**src/rtl/msi_pkg.sv**
```systemverilog
// Shared definitions for the L1 miss path: MSI encodings, sequencer FSM states
// and line geometry (64 B lines, 64 sets, 4 ways, 32-bit byte addresses).
package msi_pkg;

    localparam int NUM_WAYS = 4;
    localparam int ADDR_W   = 32;
    localparam int OFFSET_W = 6;
    localparam int INDEX_W  = 6;
    localparam int TAG_W    = ADDR_W - OFFSET_W - INDEX_W;
    localparam int TIMER_W  = 8;

    typedef enum logic [1:0] {
        MSI_I    = 2'd0,
        MSI_S    = 2'd1,
        MSI_M    = 2'd2,
        MSI_RSVD = 2'd3
    } msi_e;

    typedef enum logic [2:0] {
        ST_IDLE,
        ST_SELECT,
        ST_WRITEBACK,
        ST_FILL_REQ,
        ST_FILL_WAIT,
        ST_COMPLETE
    } state_e;

    function automatic logic [NUM_WAYS-1:0] way_onehot(input logic [1:0] idx);
        logic [NUM_WAYS-1:0] oh;
        oh      = '0;
        oh[idx] = 1'b1;
        return oh;
    endfunction

endpackage

```
**src/rtl/cache_miss_sequencer_if.sv**
```systemverilog
// Miss-path bundle between the cache controller side, tag/LRU arrays and
// the memory request channel; the sequencer uses the slave modport.
interface cache_miss_sequencer_if
    import msi_pkg::*;
();
    logic                      miss_valid;
    logic                      miss_ready;
    logic [ADDR_W-1:0]         miss_addr;
    logic [NUM_WAYS-1:0]       way_valid;
    logic [2*NUM_WAYS-1:0]     way_state;
    logic [TAG_W*NUM_WAYS-1:0] way_tag;
    logic [1:0]                lru_way;
    logic                      victim_inv;
    logic [NUM_WAYS-1:0]       victim_way;
    logic                      wb_req_valid;
    logic                      wb_req_ready;
    logic [ADDR_W-1:0]         wb_addr;
    logic                      fill_req_valid;
    logic                      fill_req_ready;
    logic [ADDR_W-1:0]         fill_addr;
    logic                      fill_resp_valid;
    logic                      done_valid;
    logic                      done_err;
    logic                      lru_access_valid;
    logic [NUM_WAYS-1:0]       lru_access_way;

    modport slave (
        input  miss_valid, miss_addr, way_valid, way_state, way_tag, lru_way,
               wb_req_ready, fill_req_ready, fill_resp_valid,
        output miss_ready, victim_inv, victim_way, wb_req_valid, wb_addr,
               fill_req_valid, fill_addr, done_valid, done_err,
               lru_access_valid, lru_access_way
    );

    modport master (
        output miss_valid, miss_addr, way_valid, way_state, way_tag, lru_way,
               wb_req_ready, fill_req_ready, fill_resp_valid,
        input  miss_ready, victim_inv, victim_way, wb_req_valid, wb_addr,
               fill_req_valid, fill_addr, done_valid, done_err,
               lru_access_valid, lru_access_way
    );
endinterface

```
**src/rtl/victim_select.sv**
```systemverilog
// Combinational victim choice: lowest invalid way, else the LRU way; flags a
// victim that is valid and Modified (encoding 3 counts as Invalid).
module victim_select
    import msi_pkg::*;
(
    input  logic [NUM_WAYS-1:0]   way_valid_i,
    input  logic [2*NUM_WAYS-1:0] way_state_i,
    input  logic [1:0]            lru_way_i,
    output logic [NUM_WAYS-1:0]   victim_o,
    output logic [1:0]            victim_idx_o,
    output logic                  dirty_o
);
    logic found;

    always_comb begin
        found        = 1'b0;
        victim_idx_o = lru_way_i;
        for (int i = 0; i < NUM_WAYS; i++) begin
            if (!found && !way_valid_i[i]) begin
                victim_idx_o = 2'(i);
                found        = 1'b1;
            end
        end
        victim_o = way_onehot(victim_idx_o);
        dirty_o  = way_valid_i[victim_idx_o] &&
                   (msi_e'(way_state_i[{victim_idx_o, 1'b0} +: 2]) == MSI_M);
    end
endmodule

```
**src/rtl/cache_miss_sequencer.sv**
```systemverilog
// Sequences one L1 miss: victim select, optional writeback, line fill, done.
// Define FILL_TIMEOUT_EN to bound FILL_WAIT by TIMEOUT_CYCLES (reports done_err).
module cache_miss_sequencer
    import msi_pkg::*;
#(
    parameter int TIMEOUT_CYCLES = 255
) (
    input  logic                  clk,
    input  logic                  rst,
    cache_miss_sequencer_if.slave bus
);
    state_e                     state_q, state_d;
    logic [ADDR_W-OFFSET_W-1:0] line_q;
    logic [NUM_WAYS-1:0]        victim_q;
    logic [TAG_W-1:0]           vtag_q;
    logic [NUM_WAYS-1:0]        sel_victim;
    logic [1:0]                 sel_idx;
    logic                       sel_dirty;
    logic                       timeout_hit;
    logic                       fill_err;
    logic [OFFSET_W-1:0]        unused_offset;

    assign unused_offset = bus.miss_addr[OFFSET_W-1:0];

    victim_select u_victim_select (
        .way_valid_i  (bus.way_valid),
        .way_state_i  (bus.way_state),
        .lru_way_i    (bus.lru_way),
        .victim_o     (sel_victim),
        .victim_idx_o (sel_idx),
        .dirty_o      (sel_dirty)
    );

`ifdef FILL_TIMEOUT_EN
    logic [TIMER_W-1:0] timer_q;
    logic               err_q;

    // Timer sits at zero outside FILL_WAIT, so it is clear on every entry.
    always_ff @(posedge clk) begin
        if (rst || state_q != ST_FILL_WAIT) begin
            timer_q <= '0;
        end else begin
            timer_q <= timer_q + 1'b1;
        end
    end

    always_ff @(posedge clk) begin
        if (rst) begin
            err_q <= 1'b0;
        end else if (state_q == ST_FILL_WAIT) begin
            err_q <= timeout_hit && !bus.fill_resp_valid;
        end
    end

    assign timeout_hit = (timer_q == TIMER_W'(TIMEOUT_CYCLES - 1));
    assign fill_err    = err_q;
`else
    logic unused_timeout;
    assign unused_timeout = ^TIMEOUT_CYCLES;
    assign timeout_hit    = 1'b0;
    assign fill_err       = 1'b0;
`endif

    always_ff @(posedge clk) begin
        if (rst) begin
            state_q <= ST_IDLE;
        end else begin
            state_q <= state_d;
        end
    end

    always_ff @(posedge clk) begin
        if (state_q == ST_IDLE && bus.miss_valid) begin
            line_q <= bus.miss_addr[ADDR_W-1:OFFSET_W];
        end
        if (state_q == ST_SELECT) begin
            victim_q <= sel_victim;
            vtag_q   <= bus.way_tag[int'(sel_idx)*TAG_W +: TAG_W];
        end
    end

    always_comb begin
        state_d              = state_q;
        bus.miss_ready       = 1'b0;
        bus.victim_inv       = 1'b0;
        bus.victim_way       = '0;
        bus.wb_req_valid     = 1'b0;
        bus.wb_addr          = '0;
        bus.fill_req_valid   = 1'b0;
        bus.fill_addr        = '0;
        bus.done_valid       = 1'b0;
        bus.done_err         = 1'b0;
        bus.lru_access_valid = 1'b0;
        bus.lru_access_way   = '0;
        case (state_q)
            ST_IDLE: begin
                bus.miss_ready = 1'b1;
                if (bus.miss_valid) state_d = ST_SELECT;
            end
            ST_SELECT: begin
                bus.victim_inv = 1'b1;
                state_d        = sel_dirty ? ST_WRITEBACK : ST_FILL_REQ;
            end
            ST_WRITEBACK: begin
                bus.victim_way   = victim_q;
                bus.wb_req_valid = 1'b1;
                bus.wb_addr      = {vtag_q, line_q[INDEX_W-1:0], {OFFSET_W{1'b0}}};
                if (bus.wb_req_ready) state_d = ST_FILL_REQ;
            end
            ST_FILL_REQ: begin
                bus.victim_way     = victim_q;
                bus.fill_req_valid = 1'b1;
                bus.fill_addr      = {line_q, {OFFSET_W{1'b0}}};
                if (bus.fill_req_ready) state_d = ST_FILL_WAIT;
            end
            ST_FILL_WAIT: begin
                bus.victim_way = victim_q;
                if (bus.fill_resp_valid || timeout_hit) state_d = ST_COMPLETE;
            end
            ST_COMPLETE: begin
                bus.victim_way       = victim_q;
                bus.done_valid       = 1'b1;
                bus.done_err         = fill_err;
                bus.lru_access_valid = !fill_err;
                bus.lru_access_way   = victim_q;
                state_d              = ST_IDLE;
            end
            default: state_d = ST_IDLE;
        endcase
    end
endmodule
```
**src/flat_wrapper.sv**
```systemverilog
// flat-port wrapper written by rule: the top's interface ports become plain ports
module cache_miss_sequencer_flat import msi_pkg::*;
#(
    parameter int TIMEOUT_CYCLES = 255
)
  (clk, rst, bus_miss_valid, bus_miss_addr, bus_way_valid, bus_way_state, bus_way_tag, bus_lru_way, bus_wb_req_ready, bus_fill_req_ready, bus_fill_resp_valid, bus_miss_ready, bus_victim_inv, bus_victim_way, bus_wb_req_valid, bus_wb_addr, bus_fill_req_valid, bus_fill_addr, bus_done_valid, bus_done_err, bus_lru_access_valid, bus_lru_access_way);
  cache_miss_sequencer_if bus_i ();
  input  logic clk;
  input  logic rst;
  input wire logic [$bits(bus_i.miss_valid)-1:0] bus_miss_valid;
  input wire logic [$bits(bus_i.miss_addr)-1:0] bus_miss_addr;
  input wire logic [$bits(bus_i.way_valid)-1:0] bus_way_valid;
  input wire logic [$bits(bus_i.way_state)-1:0] bus_way_state;
  input wire logic [$bits(bus_i.way_tag)-1:0] bus_way_tag;
  input wire logic [$bits(bus_i.lru_way)-1:0] bus_lru_way;
  input wire logic [$bits(bus_i.wb_req_ready)-1:0] bus_wb_req_ready;
  input wire logic [$bits(bus_i.fill_req_ready)-1:0] bus_fill_req_ready;
  input wire logic [$bits(bus_i.fill_resp_valid)-1:0] bus_fill_resp_valid;
  output wire logic [$bits(bus_i.miss_ready)-1:0] bus_miss_ready;
  output wire logic [$bits(bus_i.victim_inv)-1:0] bus_victim_inv;
  output wire logic [$bits(bus_i.victim_way)-1:0] bus_victim_way;
  output wire logic [$bits(bus_i.wb_req_valid)-1:0] bus_wb_req_valid;
  output wire logic [$bits(bus_i.wb_addr)-1:0] bus_wb_addr;
  output wire logic [$bits(bus_i.fill_req_valid)-1:0] bus_fill_req_valid;
  output wire logic [$bits(bus_i.fill_addr)-1:0] bus_fill_addr;
  output wire logic [$bits(bus_i.done_valid)-1:0] bus_done_valid;
  output wire logic [$bits(bus_i.done_err)-1:0] bus_done_err;
  output wire logic [$bits(bus_i.lru_access_valid)-1:0] bus_lru_access_valid;
  output wire logic [$bits(bus_i.lru_access_way)-1:0] bus_lru_access_way;
  assign bus_i.miss_valid = bus_miss_valid;
  assign bus_i.miss_addr = bus_miss_addr;
  assign bus_i.way_valid = bus_way_valid;
  assign bus_i.way_state = bus_way_state;
  assign bus_i.way_tag = bus_way_tag;
  assign bus_i.lru_way = bus_lru_way;
  assign bus_i.wb_req_ready = bus_wb_req_ready;
  assign bus_i.fill_req_ready = bus_fill_req_ready;
  assign bus_i.fill_resp_valid = bus_fill_resp_valid;
  assign bus_miss_ready = bus_i.miss_ready;
  assign bus_victim_inv = bus_i.victim_inv;
  assign bus_victim_way = bus_i.victim_way;
  assign bus_wb_req_valid = bus_i.wb_req_valid;
  assign bus_wb_addr = bus_i.wb_addr;
  assign bus_fill_req_valid = bus_i.fill_req_valid;
  assign bus_fill_addr = bus_i.fill_addr;
  assign bus_done_valid = bus_i.done_valid;
  assign bus_done_err = bus_i.done_err;
  assign bus_lru_access_valid = bus_i.lru_access_valid;
  assign bus_lru_access_way = bus_i.lru_access_way;
  cache_miss_sequencer #(.TIMEOUT_CYCLES(TIMEOUT_CYCLES)) u_core (.clk(clk), .rst(rst), .bus(bus_i));
endmodule
```
**config.mk**
```make
export PLATFORM = asap7
export DESIGN_NAME = cache_miss_sequencer_flat
export DESIGN_NICKNAME = d
export VERILOG_FILES = /design/src/rtl/msi_pkg.sv /design/src/rtl/cache_miss_sequencer_if.sv /design/src/rtl/victim_select.sv /design/src/rtl/cache_miss_sequencer.sv /design/src/flat_wrapper.sv
export SDC_FILE = /design/constraint.sdc
export NUM_CORES = 1
export LEC_CHECK = 0
export BUFFER_PORTS_ARGS = -buffer_cell BUFx2_ASAP7_75t_R
export CORE_MARGIN = 1
export CORE_UTILIZATION = 30
export CORNER = WC
export DETAILED_ROUTE_END_ITERATION = 12
export GPL_ROUTABILITY_DRIVEN = 0
export GPL_TIMING_DRIVEN = 0
export PLACE_DENSITY_LB_ADDON = 0.08
export SLEW_MARGIN = 5
export SYNTH_ARGS = -nofsm -noshare
export SYNTH_HDL_FRONTEND = slang
export SYNTH_SLANG_ARGS = --single-unit
```
**constraint.sdc**
```tcl
# times in ps, capacitances in fF
create_clock -name clk -period 600 [get_ports clk]
set_clock_uncertainty 15 [all_clocks]
set_input_delay 30 -clock clk [delete_from_list [all_inputs] [get_ports clk]]
set_output_delay 30 -clock clk [all_outputs]
set_load 5 [all_outputs]
```
======== Yosys cells after proc, flatten, opt, wreduce, memory -nomap -nowiden ========
Index checks and enable logic that the tools add are counted.
word-level totals
  flip-flop bits (word level) ............. 53
  bits in latches ......................... 0
  memory bits (writable) .................. 0
  ROM bits ................................ 0
  output and inout bits ................... 79
  logic and storage cells ................. 59
  memories kept ........................... 0
operators by class
  add/sub/neg operators ................... 0
  multipliers ............................. 1
  div/mod/pow operators ................... 0
  order comparisons ....................... 2
  equal/unequal tests ..................... 10
  shifts and indexed selects .............. 2
  multiplexer cells ....................... 26
  bitwise logic cells ..................... 0
  reductions and logical operators ........ 14
operators with widths
  kind                                                         count
  variable part select 80 x 32 -> 20 bit                       1
  2-to-1 mux 32 bit                                            2
  one-hot mux 3 bit (5 select lines)                           1
  2-to-1 mux 3 bit                                             4
  2-to-1 mux 1 bit                                             11
  2-to-1 mux 2 bit                                             4
  2-to-1 mux 4 bit                                             2
  inequality test 2 bit (second input constant)                4
  variable part select 8 x 4 -> 2 bit                          1
  equality test 3 x 2 -> 1 bit (second input constant)         2
  equality test 3 bit (second input constant)                  2
  logical AND 1 bit                                            6
  logical NOT 1 bit                                            5
  multiplier 2 x 3 -> 5 bit (second input constant)            1
  AND reduction 4 bit                                          1
  OR reduction 4 bit                                           1
  equality test 3 x 1 -> 1 bit (second input constant)         1
  logical NOT 3 bit                                            1
  less-than comparator 2 x 3 -> 1 bit (second input constant)  1
  binary-select mux 1 bit (select 2 bit)                       1
  demux 1 bit (select 2 bit)                                   1
  equality test 2 bit (second input constant)                  1
  >= comparator 2 x 1 -> 1 bit (second input constant)         1

======== Longest topological paths before layout ========
Gate-level depths: netlist (run 1).
  depth in word-level cells ............... 14
  depth in mapped cells ................... 8
  gate-level depth less buffers ........... 6

======== Cells and area by module ========
Synthesis (run 1) repeated with hierarchy kept, for this count alone.
second synthesis, totals
  cells, all modules ...................... 466
  area total of the unflattened synthesis .. 51.467 um2
modules (own cells, without submodules)
  module                instances  cells each  area each (um2)  sequential area each (um2)
  cache_miss_sequencer  1          435         48.741           15.455
  victim_select         1          31          2.726            0.000

======== Worst setup path after synthesis (run 1) ========
OpenSTA, ideal clock, no wires.
  kind .................................... flip-flop to output port
  from .................................... reg u_core.state_q[0]
  to ...................................... out bus_fill_addr[12]
  data arrival time ....................... 355.8 ps
  required time ........................... 555.0 ps
  slack ................................... 199.2 ps
  cell stages (with the launch flop) ...... 5
  path buffers ............................ 1
  path through ............................ DFFHQNx1 -> NOR2x1 -> NAND2x1 -> BUFx2 -> NOR2x1
on the way
  cells in the longest elaborated chain, start to end .. 2
ends and longest elaborated chain
  element                       line                        RTL
  start: declaration            cache_miss_sequencer.sv:12  state_e state_q, state_d;
  start signal: assignment      cache_miss_sequencer.sv:68  state_q <= state_d;
  equality test 3 x 2 -> 1 bit  cache_miss_sequencer.sv:95  case (state_q)
  2-to-1 mux 32 bit             cache_miss_sequencer.sv:95
  end: declaration              flat_wrapper.sv:25          output wire logic [$bits(bus_i.fill_addr)-1:0] bus_fill_addr;
Every way passes these cells.

======== Final worst setup path (run 1) ========
  from .................................... reg u_core.state_q[0]
  to ...................................... out bus_fill_addr[13]
Same word-level chain as after synthesis.

==> flow_metrics.py, run 1 <==
metrics = {
    "sta": {
        "hold_viol_final": 0,
        "final.period_utilization_pct": 94.1,
        "setup_violations": 0,
        "tightestPinTransition_ps": 149,
        "slew_viol_final": 0,
        "slew_headroom_pct": 53.6,
        "grt_setup_unrepaired": "false",
        "hold-worst-slack_ps": 2.31,
        "fmax_mhz": 1770,
        "tns_ps": 0,
        "period_needed_ps": 565,
    },
    "die": {
        "boundaryPins": 211,
        "rows": 46,
        "dieArea_sq_um": 217,
        "die_h_um": 14.7,
        "initial_core_util_pct": 30.8,
        "dieWidth_um": 14.7,
        "design.core.area_sq_um": 158,
    },
    "clocking": {
        "clk_path_buf_depth": 2,
        "cts_root_buf": "BUFx4",
        "clock_latency_ps": 85,
        "h-tree-depth": 2,
        "clk_pin_slew_ps": 44,
        "cts.sinks": 53,
        "cts_tree": "done",
        "cts_inserted_buffers": 5,
        "cts_setup_buffers": 0,
    },
    "setup_path": {
        "end_kind": "output port",
        "reg2reg_depth": 7,
        "worstPathRequired_ps": 555,
        "arrival_ps": 520,
        "cp_max_fo": 10,
        "cpPeakStageDelay_ps": 122,
        "slowest_stage": "DFFHQNx1",
        "r2r_start": "u_core.state_q[2]$_SDFFE_PP0P_",
        "crit_path_cell_trace": "NOR2x1, NAND2x1, BUFx2, NOR2x1, BUFx2",
        "worstSetupPathType": "register to output port",
        "crit_start": "u_core.state_q[0]$_SDFFE_PP0P_",
        "start_kind": "register",
    },
    "synthesis": {
        "yosysMostFrequentCell": "NOR2x1",
        "syn-instance-count": 423,
        "ys_warn_count": 1,
        "ys_seq_area_share_pct": 31.9,
        "ys_types": 28,
        "synth.largest_area_cell": "DFFHQNx1",
        "async_flop_share_pct": 0,
        "synth_compound_area_share_pct": 28.5,
        "synth_xor_area_share_pct": 0.331,
        "synth.avg_cell_area_sq_um": 0.115,
        "synth_fa_ha_area_share_pct": 0,
        "synth_top_area_share_pct": 31.9,
        "ys_ff_latch": 53,
        "synthTopCellsByArea": "DFFHQNx1 32%, NOR2x1 20%, AO21x1 17%",
        "synth-simple-area-share_pct": 29.3,
        "synth_common_cells": "109 x NOR2x1, 95 x AO21x1, 53 x DFFHQNx1, 31 x BUFx2, 26 x AND3x1",
        "ys.flop_type": "DFFHQNx1",
        "synth_area_sq_um": 48.5,
        "synth_comb_area_leader": "simple AND/OR/NAND/NOR gates",
    },
    "finish": {
        "post-route-util_pct": 44.9,
        "drive_gt1_share_pct": 51.4,
        "fin_nets": 822,
        "area_delta_synth_final_pct": 45.8,
        "n_antenna_cell": 0,
        "finalInstanceArea_sq_um": 70.8,
    },
    "power_and_ir_drop": {
        "power_uw": 359,
        "p_leak_uw": 0.920,
        "p_per_area_mw_per_mm2": 5070,
        "ir_drop_mv": 1.43,
    },
    "place": {
        "port_buffers": 191,
        "place_area_sq_um": 65.7,
        "hpwl_um": 1140,
    },
    "routing": {
        "antenna_left": 0,
        "first_pass_iters": 2,
        "finalWirelength_um": 1370,
        "drtIter0Drc": 45,
        "drc_errors": 0,
        "vias": 4535,
        "wl_per_cell_um": 1.75,
        "via_per_inst": 5.79,
    },
    "grt": {
        "grt_first_pass_wirelength_um": 2080,
        "track_usage_pct": 7.48,
        "grt_pass1_vias": 4480,
        "grt_start_max_net_pins": 16,
        "globalRouteOverflowTotal": 0,
    },
    "hold_path": {
        "worstHoldPathCells": 4,
        "hold_start": "bus_way_state[7]",
        "min_path_type": "primary input to register",
    },
    "status": {
        "status": "finished clean",
    },
    "job": {
        "maxCapViolations": 0,
    },
}
cell usage in the layout, fill, tap and decap left out, drive strengths merged:
master / Yosys / layout
BUF: 48 / 304
AO21: 112 / 112
NOR2: 109 / 109
DFFHQN: 53 / 53
AND3: 27 / 27
OA211: 20 / 20
INV: 17 / 17
TIELO: 1 / 13
OR3: 10 / 10
NAND2: 8 / 8
AND2: 3 / 3
OA21: 3 / 3
OAI21: 3 / 3
AOI22: 2 / 2
XNOR2: 1 / 1
NAND3: 1 / 1
AND4: 1 / 1
OR2: 1 / 1
AO32: 1 / 1
AO221: 1 / 1
OA31: 1 / 1
critical path: cells and delay by family (launching register included):
| family | cells | cell delay (ps) |
|---|---|---|
| buffers and inverters | 2 | 137 |
| DFF | 1 | 122 |
| and+or+nand+nor | 3 | 168 |
timing repair:
action	CTS	global route
hold buffers	57	0
gates resized for setup	0	0
hold endpoints to repair	29	0
metal layers:
metal | vias to the layer above | GRT usage [%] | wire, um
M6 | 0 | 0 | 0
M4 | 86 | 4.56 | 186
M3 | 294 | 13.7 | 566
M5 | 0 | 2.86 | 78
M7 | - | 0 | 0
M2 | 2222 | 15.8 | 535
M1 | 1933 | - | -
kinds of logic (layout without fill, tap and decap cells):
| kind of cell | after synthesis | in the layout |
|---|---|---|
| AOI/OAI and AO/OA | 143 | 143 |
| and+or+nand+nor | 160 | 160 |
| xor gates and xnor gates | 1 | 1 |
| other | 1 | 13 |
| buffers and inverters | 65 | 321 |
| DFF | 53 | 53 |
power by group:
group	switching [uW]	leakage (uW)	internal (uW)	total [uW]
sequential	28.2	0.157	138	166
combinational	70.3	0.746	75.3	146
clock	24.3	0.0163	22.0	46.4
worst paths after layout:
path / to / slack, ps
hold / removal: u_core.state_q[0]$_SDFFE_PP0P_ / 2
setup reg to reg: u_core.vtag_q[6]$_DFFE_PP_ / 181
setup / recovery: bus_fill_addr[13] / 35
hold reg to reg: u_core.victim_q[0]$_DFFE_PP_ / 72
through the flow:
| step | cells | setup slack (ps) |
|---|---|---|
| after floorplan | 435 | 199 |
| after global placement | 718 | 141 |
| after detailed placement | 718 | 139 |
| after CTS | 783 | 37.7 |
| after global routing | 783 | 15.4 |
| final | 783 | 35.3 |
flip-flops by register name, indices dropped and copies added (netlist names):
signal and count:
u_core.state_q 3, u_core.vtag_q 20, u_core.line_q 26, u_core.victim_q 4
final cells by class:
| cell class | instances | area [sq um] |
|---|---|---|
| well taps | 92 | 2.68 |
| flip-flops and latches | 53 | 15.5 |
| repair buffers | 248 | 18.1 |
| fillers | 928 | 86.9 |
| clock buffers | 8 | 0.948 |
| inverters | 17 | 0.773 |
| plain buffers | 48 | 4.07 |
| tie cells | 13 | 0.569 |
| multi-input cells | 304 | 28.2 |
Note: power is estimated with default switching activity, not from simulation.
==> inputs of run 2 (changes only) <==
Settings changed: CTS_BUF_LIST from default to BUFx4_ASAP7_75t_R BUFx8_ASAP7_75t_R BUFx16f_ASAP7_75t_R.
==> flow_metrics.py, run 2 (synthesized netlist as in run 1, its figures left out) <==
metrics = {
    "clocking": {
        "cts_resized": 0,
        "clock_latency_ps": 85,
        "h-tree-depth": 2,
        "cts_setup_buffers": 0,
        "cts_inserted_buffers": 5,
        "clk_pin_slew_ps": 43,
        "cts_tree": "done",
        "clk_path_buf_depth": 2,
        "cts.sinks": 53,
        "cts_root_buf": "BUFx4",
    },
    "setup_path": {
        "slowest_stage": "DFFHQNx1",
        "worstPathRequired_ps": 555,
        "end_kind": "output port",
        "start_kind": "register",
        "cpPeakStageDelay_ps": 122,
        "worstSetupPathType": "register to output port",
        "cp_max_fo": 10,
        "crit_path_cell_trace": "NOR2x1, NAND2x1, BUFx2, NOR2x1, BUFx2",
        "arrival_ps": 519,
    },
    "grt": {
        "busiest_layer": "M2",
        "grt_pass1_vias": 4487,
        "use_m3_pct": 13.7,
        "track_usage_pct": 7.48,
        "use_m2_pct": 15.7,
        "grt_first_pass_wirelength_um": 2080,
        "grt_start_max_net_pins": 16,
        "globalRouteOverflowTotal": 0,
        "grt_use_m4_pct": 4.56,
    },
    "sta": {
        "fmax_mhz": 1770,
        "tns_ps": 0,
        "period_needed_ps": 564,
        "hold-worst-slack_ps": 2.67,
        "final.period_utilization_pct": 94.1,
        "slew_headroom_pct": 53.5,
        "grt_setup_unrepaired": "false",
        "tightestPinTransition_ps": 149,
        "setup_violations": 0,
        "hold_viol_final": 0,
        "slew_viol_final": 0,
    },
    "die": {
        "initial_core_util_pct": 30.8,
        "dieArea_sq_um": 217,
        "die_h_um": 14.7,
        "rows": 46,
        "boundaryPins": 211,
        "dieWidth_um": 14.7,
        "design.core.area_sq_um": 158,
    },
    "routing": {
        "antenna_left": 0,
        "first_pass_iters": 2,
        "drc_errors": 0,
        "drtIter0Drc": 42,
        "finalWirelength_um": 1370,
        "wl_per_cell_um": 1.75,
        "vias": 4550,
        "via_per_inst": 5.81,
    },
    "hold_path": {
        "min_path_type": "primary input to register",
    },
    "finish": {
        "drive_gt1_share_pct": 51.4,
        "post-route-util_pct": 44.9,
        "reg_top3": "u_core.line_q x26, u_core.vtag_q x20, u_core.victim_q x4",
        "final_cell_mix": "279 x BUFx2, 109 x NOR2x1, 95 x AO21x1",
        "fin_nets": 822,
        "area_delta_synth_final_pct": 45.8,
        "largest-register": "u_core.line_q",
        "largest_reg_flops": 26,
        "n_antenna_cell": 0,
        "layout_commonest_cell": "BUFx2",
    },
    "place": {
        "port_buffers": 191,
        "hpwl_um": 1140,
    },
    "power_and_ir_drop": {
        "p_leak_uw": 0.919,
        "ir_drop_mv": 1.58,
        "p_per_area_mw_per_mm2": 5060,
        "power_uw": 358,
    },
    "status": {
        "status": "finished clean",
    },
    "job": {
        "maxCapViolations": 0,
    },
}
==> run 2: cell types whose count changed in the layout (fill, tap and decap cells not counted) <==
cell    before  now
BUFx4f       3    1
BUFx8        0    2
BUFx10       1    0
INVx2        2    3
==> run 2: metal layers <==
| metal | vias to the layer above | routed length (um) |
|---|---|---|
| M3 | 294 | 568 |
| M1 | 1933 | - |
| M2 | 2236 | 534 |
| M4 | 87 | 187 |
| M5 | 0 | 79 |
| M6 | 0 | 0 |
| M7 | - | 0 |
==> run 2: stage by stage <==
| step | cells | instance area, sq um | setup slack [ps] |
|---|---|---|---|
| 2_1_floorplan | 435 | 49.0 | 199 |
| 3_3_place_gp | 718 | 65.7 | 141 |
| 3_5_place_dp | 718 | 65.7 | 139 |
| 4_1_cts | 783 | 70.7 | 38.0 |
| 5_1_grt | 783 | 70.7 | 15.5 |
| 6_report | 783 | 70.7 | 35.5 |
==> run 2: final timing paths <==
| kind | startpoint | to | slack (ps) | cells after the start |
|---|---|---|---|---|
| setup / recovery | u_core.state_q[0]$_SDFFE_PP0P_ | bus_fill_addr[13] | 36 | 5 |
| hold / removal | bus_way_state[7] | u_core.state_q[0]$_SDFFE_PP0P_ | 3 | 4 |
| setup reg to reg | u_core.state_q[2]$_SDFFE_PP0P_ | u_core.vtag_q[9]$_DFFE_PP_ | 181 | 7 |
| hold reg to reg | u_core.victim_q[0]$_DFFE_PP_ | u_core.victim_q[0]$_DFFE_PP_ | 72 | 1 |
==> run 2: cell type report <==
| class | instances | area, sq um |
|---|---|---|
| fill | 927 | 86.9 |
| clock inverter | 1 | 0.0583 |
| multi-input combinational | 304 | 28.2 |
| timing repair buffer | 248 | 18.1 |
| sequential | 53 | 15.5 |
| tie | 13 | 0.569 |
| clock buffer | 7 | 0.860 |
| inverter | 17 | 0.773 |
| buffer | 48 | 4.07 |
| tap | 92 | 2.68 |
==> run 2: worst max-delay path: cells and delay by family, from the launching register on <==
kind,cells,cell delay [ps]
buffers and inverters,2,137
AND/OR/NAND/NOR,3,168
flip-flops,1,122
==> run 2: timing repair <==
| item | CTS | global route |
|---|---|---|
| endpoints found under the setup margin | 0 | 0 |
| endpoints found under the hold margin | 28 | 0 |
| hold buffers | 57 | 0 |
==> run 2: report_power, final <==
group / switching (uW) / internal, uW / total [uW]
sequential: 28.2 / 138 / 166
combinational: 70.3 / 75.3 / 146
clock: 24.1 / 20.9 / 45.0
==> inputs of run 3 (changes only) <==
Settings changed: ABC_AREA from default to 1.
==> flow_metrics.py, run 3 <==
metrics = {
    "grt": {
        "grt_first_pass_wirelength_um": 2150,
        "globalRouteOverflowTotal": 0,
        "grt_start_max_net_pins": 17,
        "use_m3_pct": 15.3,
        "track_usage_pct": 7.93,
        "use_m2_pct": 15.5,
        "grt_pass1_vias": 4734,
        "grt_use_m4_pct": 3.74,
        "busiest_layer": "M2",
    },
    "status": {
        "status": "finished clean",
    },
    "sta": {
        "tightestPinTransition_ps": 111,
        "period_needed_ps": 531,
        "tns_ps": 0,
        "setup_violations": 0,
        "final.period_utilization_pct": 88.5,
        "grt_setup_unrepaired": "false",
        "fmax_mhz": 1880,
        "hold_viol_final": 0,
        "slew_headroom_pct": 65.5,
        "slew_viol_final": 0,
    },
    "synthesis": {
        "yosysMostFrequentCell": "NOR2x1",
        "ys_types": 29,
        "ys_seq_area_share_pct": 32.6,
        "synth_common_cells": "66 x NOR2x1, 53 x DFFHQNx1, 47 x OA21x2, 40 x NAND2x1, 26 x BUFx2",
        "synth.avg_cell_area_sq_um": 0.130,
        "synth_top_area_share_pct": 32.6,
        "syn-instance-count": 364,
        "synthTopCellsByArea": "DFFHQNx1 33%, NOR2x1 12%, OA21x2 10%",
        "ys_ff_latch": 53,
        "ys.flop_type": "DFFHQNx1",
        "ys_warn_count": 1,
        "async_flop_share_pct": 0,
        "synth_area_sq_um": 47.5,
        "synth.largest_area_cell": "DFFHQNx1",
    },
    "finish": {
        "final_cell_mix": "401 x BUFx2, 66 x NOR2x1, 53 x DFFHQNx1",
        "fin_nets": 890,
        "area_delta_synth_final_pct": 67.0,
        "n_antenna_cell": 0,
        "largest-register": "u_core.line_q",
        "layout_commonest_cell": "BUFx2",
        "drive_gt1_share_pct": 64.4,
        "reg_top3": "u_core.line_q x26, u_core.vtag_q x20, u_core.victim_q x4",
        "largest_reg_flops": 26,
    },
    "setup_path": {
        "arrival_ps": 486,
        "cp_max_fo": 10,
        "start_kind": "register",
        "r2r_start": "u_core.state_q[1]$_SDFFE_PP0P_",
        "crit_start": "u_core.state_q[2]$_SDFFE_PP0P_",
        "end_kind": "output port",
        "worstPathRequired_ps": 555,
        "worstSetupPathType": "register to output port",
    },
    "die": {
        "initial_core_util_pct": 30.5,
        "die_h_um": 14.6,
        "dieArea_sq_um": 213,
        "design.core.area_sq_um": 156,
        "rows": 46,
        "dieWidth_um": 14.6,
        "boundaryPins": 211,
    },
    "clocking": {
        "cts.sinks": 53,
        "cts_resized": 0,
        "cts_inserted_buffers": 5,
        "clk_pin_slew_ps": 46,
        "cts_root_buf": "BUFx4",
        "clock_latency_ps": 87,
        "clk_path_buf_depth": 2,
        "cts_tree": "done",
        "h-tree-depth": 2,
    },
    "routing": {
        "first_pass_iters": 4,
        "via_per_inst": 5.68,
        "drc_errors": 0,
        "drtIter0Drc": 30,
        "wl_per_cell_um": 1.66,
        "antenna_left": 0,
        "finalWirelength_um": 1420,
        "vias": 4836,
    },
    "job": {
        "maxCapViolations": 0,
    },
    "hold_path": {
        "hold_start": "bus_fill_req_ready",
        "min_path_type": "primary input to register",
    },
    "power_and_ir_drop": {
        "p_leak_uw": 1.02,
        "ir_drop_mv": 1.90,
        "p_per_area_mw_per_mm2": 6820,
        "power_uw": 541,
    },
    "place": {
        "port_buffers": 191,
        "hpwl_um": 1100,
    },
}
[run 3: cell count changes after synthesis, sizes merged, moves of 18 or more]
| cell | previous run | this run |
|---|---|---|
| AND3 | 27 | 1 |
| OAI21 | 3 | 23 |
| OA211 | 20 | 0 |
| AO21 | 112 | 5 |
| NAND2 | 8 | 41 |
| AOI22 | 2 | 20 |
| NOR2 | 109 | 69 |
| OA21 | 3 | 47 |
| AOI221 | 0 | 20 |
[run 3: logic make-up after synthesis]
| family | Yosys count | share of synthesized area (%) |
|---|---|---|
| AND/OR/NAND/NOR | 126 | 24.2 |
| AO/OA/AOI/OAI | 124 | 33.7 |
| buffers and inverters | 59 | 9.09 |
| flip-flops | 53 | 32.6 |
| XOR/XNOR | 1 | 0.338 |
| other | 1 | 0.0921 |
[run 3: metal layers]
layer,vias up,wire [um]
M1,2003,-
M2,2404,498
M3,298,649
M4,127,141
M5,4,125
M6,0,0
M7,-,0
[run 3: repair_timing]
action	CTS	global route
setup buffers	0	0
endpoints found under the hold margin	50	23
hold buffers	134	50
[run 3: stage by stage]
stage,setup slack [ps],cells,area [sq um],hold slack [ps],util (%)
after floorplan,214,376,48.0,6.32,-
final,68.8,851,79.3,5.64,50.9
after global routing,45.2,851,79.3,3.01,50.9
after global placement,169,659,64.6,38.0,41.5
after CTS,63.1,801,75.6,-42.9,48.6
after detailed placement,169,659,64.6,38.1,41.5
[run 3: critical path: stages, from the launching register on]
cell	delay, ps
DFFHQNx1	111
INVx2	32
OR3x1	51
BUFx2	58
BUFx2	72
NOR2x1	25
BUFx2	47
[run 3: report_power, final]
| part | internal [uW] | leakage, uW | total, uW | switching [uW] |
|---|---|---|---|---|
| clock network | 31.7 | 0.0240 | 58.9 | 27.2 |
| registers | 158 | 0.168 | 195 | 36.3 |
| logic | 136 | 0.825 | 287 | 150 |
| total | 326 | 1.02 | 541 | 214 |
[run 3: final cells by class]
cell class | count | area (sq um)
buffer | 41 | 3.47
clock buffer | 8 | 1.25
fill | 888 | 76.3
inverter | 18 | 0.846
multi-input combinational | 251 | 27.7
sequential | 53 | 15.5
tap | 92 | 2.68
tie | 13 | 0.569
timing repair buffer | 375 | 27.3
[run 3: worst paths after layout]
path         cells after the start  slack (ps)                              to
min reg2reg                      2          86      u_core.line_q[7]$_DFFE_PP_
max reg2reg                      8         151      u_core.vtag_q[6]$_DFFE_PP_
min                              5           6  u_core.state_q[0]$_SDFFE_PP0P_
max                              6          69               bus_fill_addr[21]
